**src/rtl/imem_fetch_sequencer.sv**
```systemverilog
// Instruction-fetch sequencer: owns the fetch PC, captures each word returned
// by the combinational instruction memory into a small circular queue, and
// presents the queue head to the IF/ID register. Handles ID back-pressure,
// branch redirects (queue flush) and sticky faults on illegal fetch PCs.
module imem_fetch_sequencer #(
   parameter logic [63:0] RESET_PC   = 64'd0,
   parameter int unsigned IMEM_BYTES = 20,
   parameter int unsigned DEPTH      = 2
) (
   input  logic        clk,
   input  logic        reset,
   output logic [63:0] Inst_Address,
   input  logic [31:0] Instruction,
   input  logic        Branch_Taken,
   input  logic [63:0] Branch_Target,
   input  logic        ID_Ready,
   output logic        IF_Valid,
   output logic [31:0] IF_Instruction,
   output logic [63:0] IF_PC,
   output logic        Fetch_Fault
);

   localparam int          AW       = (DEPTH > 1) ? $clog2(DEPTH) : 1;
   localparam logic [AW:0] FULL_CNT = (AW+1)'(DEPTH);
   localparam logic [64:0] MEM_END  = 65'(IMEM_BYTES);

   typedef enum logic {RUN = 1'b0, FAULT = 1'b1} state_t;

   state_t          state;
   logic [63:0]     fetch_pc;
   logic [31:0]     q_inst [DEPTH];
   logic [63:0]     q_pc   [DEPTH];
   logic [AW-1:0]   rd_ptr;
   logic [AW-1:0]   wr_ptr;
   logic [AW:0]     count;

   logic [64:0]     pc_end;
   logic            legal;
   logic            full;
   logic            pop;
   logic            push;

   // End address is formed at 65 bits so a PC near 2^64 cannot wrap into range.
   assign pc_end = {1'b0, fetch_pc} + 65'd4;
   assign legal  = (fetch_pc[1:0] == 2'b00) && (pc_end <= MEM_END);
   assign full   = (count == FULL_CNT);
   assign pop    = IF_Valid & ID_Ready;
   // A full queue still accepts a word when the head leaves in the same cycle.
   assign push   = (state == RUN) && !Branch_Taken && legal && (!full || pop);

   assign Inst_Address   = fetch_pc;
   assign IF_Valid       = (count != '0);
   assign IF_Instruction = q_inst[rd_ptr];
   assign IF_PC          = q_pc[rd_ptr];

   // Fetch FSM: redirect beats fault detection, which beats normal advance.
   always_ff @(posedge clk or negedge reset) begin
      if (!reset) begin
         state       <= RUN;
         fetch_pc    <= RESET_PC;
         Fetch_Fault <= 1'b0;
      end else if (Branch_Taken) begin
         state       <= RUN;
         fetch_pc    <= Branch_Target;
         Fetch_Fault <= 1'b0;
      end else begin
         case (state)
            RUN: begin
               if (!legal) begin
                  state       <= FAULT;
                  Fetch_Fault <= 1'b1;
               end else if (push) begin
                  fetch_pc <= fetch_pc + 64'd4;
               end
            end
            FAULT: begin
               Fetch_Fault <= 1'b1;
            end
            default: begin
               state <= RUN;
            end
         endcase
      end
   end

   // Queue bookkeeping; a redirect empties the queue and drops any same-cycle pop.
   always_ff @(posedge clk or negedge reset) begin
      if (!reset) begin
         rd_ptr <= '0;
         wr_ptr <= '0;
         count  <= '0;
      end else if (Branch_Taken) begin
         rd_ptr <= wr_ptr;
         count  <= '0;
      end else begin
         if (pop)  rd_ptr <= rd_ptr + AW'(1);
         if (push) wr_ptr <= wr_ptr + AW'(1);
         if (push && !pop)      count <= count + (AW+1)'(1);
         else if (pop && !push) count <= count - (AW+1)'(1);
      end
   end

   // Entry storage, cleared on reset so the head never reads as X.
   always_ff @(posedge clk or negedge reset) begin
      if (!reset) begin
         for (int i = 0; i < DEPTH; i++) begin
            q_inst[i] <= '0;
            q_pc[i]   <= '0;
         end
      end else if (push) begin
         q_inst[wr_ptr] <= Instruction;
         q_pc[wr_ptr]   <= fetch_pc;
      end
   end

endmodule

```
**config.mk**
```make
export PLATFORM = ihp-sg13g2
export DESIGN_NAME = imem_fetch_sequencer
export DESIGN_NICKNAME = d
export VERILOG_FILES = /design/src/rtl/imem_fetch_sequencer.sv
export SDC_FILE = /design/constraint.sdc
export NUM_CORES = 1
export LEC_CHECK = 0
export BUFFER_PORTS_ARGS = -buffer_cell sg13g2_buf_2
export CORE_MARGIN = 20
export CORE_UTILIZATION = 59
export CTS_CLUSTER_SIZE = 6
export DETAILED_ROUTE_END_ITERATION = 10
export PLACE_DENSITY_LB_ADDON = 0.12
export SLEW_MARGIN = 20
export SYNTH_ARGS = -nofsm -noshare
export SYNTH_HDL_FRONTEND = slang
export SYNTH_SLANG_ARGS = --single-unit
export TNS_END_PERCENT = 1
```
**constraint.sdc**
```tcl
create_clock -name clk -period 3.9 [get_ports clk]
set_input_delay 0.195 -clock clk [delete_from_list [all_inputs] [get_ports clk]]
set_output_delay 0.195 -clock clk [all_outputs]
set_load 0.05 [all_outputs]
```
==> run metrics, run 1 <==
max_slew headroom=82.2%; total routed wirelength=41500 um; maximum operating frequency=0.325 GHz; most used cells in the layout excluding fill and tap cells=sg13g2_dfrbpq_1 (262), sg13g2_buf_2 (262), sg13g2_mux2_1 (231); detailed-route wire length per cell=approximately 33 um; all-layer global routing usage=10.1%; buffer count from post-CTS setup fixing=0; Port Buffer Count=between 200 and 300; global-route wire length before repair=64000 um; vias in the first global route=between 8000 and 9000; sequential fraction of design power=54.4%; mean area per synthesized cell=23.5 um2; placeable core area=35300 um2; detailed placer's ending HPWL=32100 um; Cell variety after synth=33; transition time of the tightest slew-check pin=about 450 ps; weighted congestion reported at the end of routability-driven placement=0.607; type of the worst setup path=flip-flop to flip-flop; net count reported at finish=1362; initial standard-cell utilization of the core=60.9%; Synth area leader=sg13g2_dfrbpq_1; total power draw=6.92 mW; Post-Synthesis Cell Area=between 20000 and 25000 um2; ratio of total power to cell area=265 nW/um2; Inserted Clock Buffers=53; cell count of the worst reg-to-reg path=11; remaining global-route overflow=0; highest fanout seen on the critical path=8; ratio of final minimum period to clock period=79.0%; pin count of the biggest net entering global routing=9; Req. time, crit path=between 4000 and 5000 ps; Seq/Total Area, Yosys=59.7%; Via-to-Cell Ratio=approximately 6.4; most instantiated flip-flop cell in the synthesis netlist=sg13g2_dfrbpq_1; number of top-level pins=262; total negative slack=0 ps; critical path endpoint=q_pc[82]$_DFFE_PN0P_; clock-pin slew on the worst setup and hold paths=roughly 20 ps; P_int=a little under 6 mW; clock latency on the worst-skew pair=320 ps; xor and xnor area share after synthesis=0.742%; utilization after layout=73.8%; flip-flop and latch count after synthesis=262; worst setup skew after layout=12.4 ps; Reg-to-Reg End=q_pc[82]$_DFFE_PN0P_; Post-CTS Resized=0; synthesized netlist cell count=a little over 900; ratio of cells with drive above 1 in the final layout=25.7%; final-report hold violation count=0; hold buffer count at cts=0; critical path launch point=Inst_Address[29]$_DFFE_PN0P_; status=complete, no violations; number of buffers between clock root and the deepest sink=3; final hold slack=55.8 ps; crit start category=flip-flop; worst voltage drop across the vdd grid=3.75 mV; worst hold path type=primary input to flip-flop; switching pwr=between 1 and 1.5 mW; die span in y=between 200 and 250 um; horizontal die dimension=between 200 and 250 um; simple-gate share of the synthesized area=13.8%; initial detailed-routing violation count=411; total nets after synthesis=1015; max-fanout violation count=0; master cell of the clock root buffer=sg13g2_buf_8; critical path endpoint category=flip-flop; Synth Warn #=1; max-cap check violation count=0; clock share of power=40.4%; layout overhead on the synthesized area=21.1%; count of final setup violators=0; placement row count=between 40 and 50; post-synthesis compound-gate area fraction=1.54%; antenna violations before repair=0; Final Critical Period=3080 ps; share of the synthesized area in the top cell type=59.7%; number of well taps=0; antenna diode count=0; endpoint arrival time on the critical path=3270 ps; CTS sink count=262; Post-DRT Antenna Nets=0; final slew viol count=0; mux share of post-synthesis cell area=around a fifth; unrepaired setup endpoints after global routing=false; Combinational Power Share=5.2%; RR Startpoint=Inst_Address[29]$_DFFE_PN0P_; top post-synthesis cells by area=sg13g2_dfrbpq_1 (60%), sg13g2_mux2_1 (19%), sg13g2_nor2b_1 (5.3%); vias after detailed routing=8067; Reg2Reg Setup Slack=between 800 and 900 ps; count of H-tree levels built during CTS=3; Die Outline Area=around 53000 um2; dominant combinational cell family by area after synthesis=multiplexers; CTS tree=built; switch share=16.5%; DRC=0; first drt pass iteration count=4; leakage power=783 nW
-- cells in the mapped netlist, types with 7 or more instances --
| master | number |
|---|---|
| sg13g2_nor2b_1 | 126 |
| sg13g2_and3_1 | 7 |
| sg13g2_buf_1 | 43 |
| sg13g2_nand2_1 | 20 |
| sg13g2_or3_1 | 9 |
| sg13g2_nor4_1 | 18 |
| sg13g2_or4_1 | 8 |
| sg13g2_o21ai_1 | 19 |
| sg13g2_nand2b_1 | 7 |
| sg13g2_nor3_1 | 11 |
| sg13g2_inv_1 | 7 |
| sg13g2_nor2_1 | 12 |
| sg13g2_nand3_1 | 16 |
| sg13g2_and4_1 | 15 |
| sg13g2_dfrbpq_1 | 262 |
| sg13g2_mux2_1 | 231 |
| sg13g2_and2_1 | 10 |
| sg13g2_nand4_1 | 28 |
| sg13g2_buf_8 | 15 |
-- power groups by stage --
stage / registers, mW / logic [mW] / clock network [mW]
final: 3.76 / 0.358 / 2.80
after global routing: 3.77 / 0.380 / 2.91
after CTS: 3.76 / 0.360 / 2.81
after detailed placement: 3.79 / 0.358 / 0
after global placement: 3.78 / 0.358 / 0
after floorplan: 3.86 / 0.116 / 0
-- final cells by class --
| class | count | area, um2 |
|---|---|---|
| inverters | 7 | 38.1 |
| fillers | 1428 | 9240 |
| flip-flops and latches | 262 | 12800 |
| clock inverters | 1 | 7.26 |
| multi-input cells | 573 | 7660 |
| repair buffers | 365 | 3120 |
| clock buffers | 57 | 2390 |
-- critical path, cell delays in order, from the launching register on --
cell             delay [ps]
sg13g2_dfrbpq_1         260
sg13g2_and4_1           300
sg13g2_nand4_1          400
sg13g2_nor3_1           240
sg13g2_nand4_1          160
sg13g2_a221oi_1         220
sg13g2_nand4_1          390
sg13g2_nor3_2           310
sg13g2_buf_2            200
sg13g2_buf_1            230
sg13g2_buf_1            200
sg13g2_nor2b_1           50
-- worst min path at each step --
| stage | start | end | slack (ps) | cells after the start |
|---|---|---|---|---|
| floorplan | q_pc[100]$_DFFE_PN0P_ | q_pc[100]$_DFFE_PN0P_ | 260 | 1 |
| global placement | q_pc[114]$_DFFE_PN0P_ | q_pc[114]$_DFFE_PN0P_ | 260 | 1 |
| detailed placement | q_pc[78]$_DFFE_PN0P_ | q_pc[78]$_DFFE_PN0P_ | 270 | 1 |
| CTS | Branch_Target[31] | Inst_Address[31]$_DFFE_PN0P_ | 30 | 3 |
| global route | Branch_Target[30] | Inst_Address[30]$_DFFE_PN0P_ | 30 | 3 |
| finish | Branch_Target[30] | Inst_Address[30]$_DFFE_PN0P_ | 60 | 3 |
-- flip-flops by register name (all words and copies together), names as in the netlist --
register and count:
Fetch_Fault 1, Inst_Address 64, count 2, q_inst 64, q_pc 128, rd_ptr 1, state 1, wr_ptr 1
-- cells by family (layout without fill, tap and decap cells) --
family / Yosys count / after routing
AO/OA/AOI/OAI: 32 / 32
XOR/XNOR: 11 / 11
buffers and inverters: 80 / 430
flip-flops: 262 / 262
multiplexers: 231 / 231
AND/OR/NAND/NOR: 299 / 299
-- through the flow --
| stage | area (um2) | setup WS (ps) | instances |
|---|---|---|---|
| after floorplan | 21500 | 1570 | 915 |
| after global placement | 23700 | 927 | 1207 |
| after global routing | 26100 | 483 | 1265 |
| after CTS | 26100 | 824 | 1265 |
| final | 26100 | 820 | 1265 |
| after detailed placement | 23700 | 821 | 1207 |
-- layer usage --
layer / wire length, um / up-vias / track usage [%]
Metal1: - / 4138 / -
Metal2: 21200 / 3779 / 24.5
Metal3: 19300 / 150 / 16.8
Metal4: 955 / 0 / 0.0488
Metal5: 0 / - / 0
No activity file was read; power rests on OpenSTA's default activity.
==> inputs of run 2 (changes only) <==
--- a/config.mk
+++ b/config.mk
@@ -5,9 +5,10 @@
 export SDC_FILE = /design/constraint.sdc
 export NUM_CORES = 1
 export LEC_CHECK = 0
+export ABC_AREA = 1
 export BUFFER_PORTS_ARGS = -buffer_cell sg13g2_buf_2
 export CORE_MARGIN = 20
-export CORE_UTILIZATION = 59
+export CORE_UTILIZATION = 50
 export CTS_CLUSTER_SIZE = 6
 export DETAILED_ROUTE_END_ITERATION = 10
 export PLACE_DENSITY_LB_ADDON = 0.12
==> constraint.sdc (replaced) <==
create_clock -name clk -period 2.76 [get_ports clk]
set_input_delay 0.138 -clock clk [delete_from_list [all_inputs] [get_ports clk]]
set_output_delay 0.138 -clock clk [all_outputs]
set_load 0.05 [all_outputs]
==> run metrics, run 2 <==
status=finished with violations; violations in the final reports=negative setup slack; detailed placer's ending HPWL=36200 um (+13%); total negative slack=-35170 ps (-35170 ps); top post-synthesis cells by area=sg13g2_dfrbpq_1 (58%), sg13g2_nand2_1 (9.8%), sg13g2_o21ai_1 (8.1%); Die Outline Area=62700 um2 (+18%); number of top-level pins=262 (unchanged); Via-to-Cell Ratio=5.44 (-15%); synthesized netlist cell count=1341 (+47%); Synth area leader=sg13g2_dfrbpq_1; endpoint arrival time on the critical path=3180 ps (-90 ps); cell with the most instances after synthesis=sg13g2_nand2_1; type of the worst setup path=flip-flop to flip-flop; ratio of cells with drive above 1 in the final layout=24.0% (-1.7 points); global-route wire length before repair=73100 um (+14%); initial detailed-routing violation count=429 (+4.4%); max-fanout violation count=0 (unchanged); CTS sink count=262 (unchanged); mean area per synthesized cell=16.5 um2 (-30%); net count reported at finish=1990 (+46%); final slew viol count=0 (unchanged); transition time of the tightest slew-check pin=245 ps (-201 ps); layout overhead on the synthesized area=36.7%; detailed-route wire length per cell=25.2 um (-23%); DRC=0 (unchanged); most instantiated flip-flop cell in the synthesis netlist=sg13g2_dfrbpq_1; final-report hold violation count=0 (unchanged); leakage power=1060 nW (+35%); Inserted Clock Buffers=53 (unchanged); count of final setup violators=255 (+255); register with the most flip-flops=q_pc; antenna violations before repair=0 (unchanged); worst voltage drop across the vdd grid=5.12 mV (+37%); GRT Metal2 Usage=24.1% (-0.40 points); vias after detailed routing=10345 (+28%); most used cells in the layout excluding fill and tap cells=sg13g2_buf_2 (278), sg13g2_nand2_1 (272), sg13g2_dfrbpq_1 (258); Largest register FFs=128 (unchanged); pin count of the biggest net entering global routing=9 (unchanged); Req. time, crit path=2950 ps (-1140 ps); number of well taps=0 (unchanged); unrepaired setup endpoints after global routing=true; share of the synthesized area in the top cell type=58.0% (-1.7 points); worst setup skew after layout=7.58 ps (-4.81 ps); worst hold path type=primary input to flip-flop; first drt pass iteration count=4 (unchanged); flip-flop and latch count after synthesis=262 (unchanged); placeable core area=42900 um2 (+22%); highest fanout seen on the critical path=7 (-1); Seq/Total Area, Yosys=58.0% (-1.7 points); master cell of the clock root buffer=sg13g2_buf_8; Cell variety after synth=29 (-12%); global-route Metal4 utilization=0% (-0.049 points); Port Buffer Count=261 (unchanged); list of most frequent post-synthesis cells=sg13g2_nand2_1 (299), sg13g2_dfrbpq_1 (262), sg13g2_o21ai_1 (198); total routed wirelength=47900 um (+15%); clock latency on the worst-skew pair=310 ps (about the same); count of H-tree levels built during CTS=3 (unchanged); placement row count=54 (+10%); Post-DRT Antenna Nets=0 (unchanged); number of buffers between clock root and the deepest sink=3 (unchanged); Metal3 layer usage reported by global route=16.2% (-0.64 points); Synth Warn #=1 (unchanged); Sequential cell area=12800 um2 (about the same); initial standard-cell utilization of the core=51.6% (-9.3 points); maximum operating frequency=0.334 GHz (+2.8%); final hold slack=22.8 ps (-33.0 ps); critical path endpoint category=flip-flop; Final Critical Period=2990 ps (-84.6 ps); total nets after synthesis=1441 (+42%); Post-Synthesis Cell Area=22100 um2 (+3.0%); max-cap check violation count=0 (unchanged); clock-pin slew on the worst setup and hold paths=20 ps (about the same); count of fill cells added during filler insertion=1923 (+35%); pre-CTS WS=-403 ps (-1220 ps); peak-usage layer in the global routing report=Metal2; crit start category=flip-flop; die span in y=250 um (+8.5%); vias in the first global route=10771 (+20%); remaining global-route overflow=0 (unchanged); area taken by multi-input logic gates=7620 um2 (-0.57%); minimum setup slack in the final design=-235 ps (-1060 ps); ratio of final minimum period to clock period=109% (+30 points); max_slew headroom=90.2% (+8.0 points); ratio of total power to cell area=361 nW/um2 (+36%); horizontal die dimension=250 um (+8.5%); CTS tree=built; antenna diode count=0 (unchanged); all-layer global routing usage=9.88% (-0.27 points); weighted congestion reported at the end of routability-driven placement=0.587 (-3.3%); most common library cell in the layout ignoring fill and taps=sg13g2_buf_2
run 2: layout make-up:
cell class / instances / area share [%]
clock inverter: 1 / 0.0240
clock buffer: 65 / 8.09
sequential: 262 / 42.4
multi-input combinational: 833 / 25.2
inverter: 180 / 3.26
timing repair buffer: 560 / 21.0
run 2: power by group:
group          internal (mW)  switching [mW]
clock                   2.78            1.24
sequential              5.26          0.0775
combinational          0.481            1.09
total                   8.52            2.41
run 2: worst max-delay path, cell delays in order, from the launching register on:
cell and delay (ps):
sg13g2_dfrbpq_2 180, sg13g2_nand2_2 60, sg13g2_nor3_2 110, sg13g2_nand4_1 170
sg13g2_nor3_2 130, sg13g2_nand4_1 160, sg13g2_nor3_2 160, sg13g2_nand4_1 120
sg13g2_buf_4 120, sg13g2_nor3_2 120, sg13g2_nand4_1 140, sg13g2_buf_4 120
sg13g2_nor3_2 140, sg13g2_nand3_1 120, sg13g2_xnor2_1 100, sg13g2_nor2b_1 130
sg13g2_nand2_2 70, sg13g2_nor3_2 110, sg13g2_nand2_2 100, sg13g2_nor2b_2 80
sg13g2_buf_2 100, sg13g2_buf_8 90, sg13g2_buf_8 90, sg13g2_mux2_1 150
run 2: worst paths after layout:
path                                                   from                            to  cells after the start  slack (ps)
min in group asynchronous                             reset         q_pc[104]$_DFFE_PN0P_                      1         120
worst max-delay path            Inst_Address[2]$_DFFE_PN0P_        q_inst[26]$_DFFE_PN0P_                     23        -230
worst min register to register         q_pc[55]$_DFFE_PN0P_          q_pc[55]$_DFFE_PN0P_                      1         270
worst max register to register  Inst_Address[2]$_DFFE_PN0P_        q_inst[26]$_DFFE_PN0P_                     23        -230
worst min-delay path                         Instruction[9]        q_inst[41]$_DFFE_PN0P_                      3          20
max in group asynchronous                             reset  Inst_Address[17]$_DFFE_PN0P_                      5        1830
run 2: logic make-up (layout without fill, tap and decap cells):
kind of cell	after synthesis	after routing	synth area share, %
AOI/OAI and AO/OA	210	210	8.64
xor gates and xnor gates	29	29	1.90
buffers and inverters	246	806	8.53
muxes	37	37	3.03
DFF	262	262	58.0
and+or+nand+nor	557	557	19.9
run 2: stage by stage:
step	total power [mW]	utilization, %	instances	instance area, um2
after floorplan	6.31	-	1341	22200
after global routing	11.2	70.5	1901	30300
final	10.9	70.5	1901	30300
after global placement	6.85	59.5	1734	25500
after CTS	11.0	69.3	1894	29700
after detailed placement	6.86	59.5	1736	25600
run 2: per-layer routing:
layer | up-vias | wire [um]
Metal5 | - | 0
Metal4 | 0 | 700
Metal3 | 115 | 21800
Metal2 | 4681 | 25400
Metal1 | 5549 | -
run 2: what timing repair did:
| item | 4_1_cts | 5_1_grt |
|---|---|---|
| hold buffers | 86 | 1 |
| setup buffers | 6 | 6 |
| pin swaps | 5 | 22 |
| endpoints found under the hold margin | 88 | 1 |
| cloned | 0 | 0 |
| setup endpoints to repair | 256 | 259 |
| gates resized for setup | 44 | 68 |
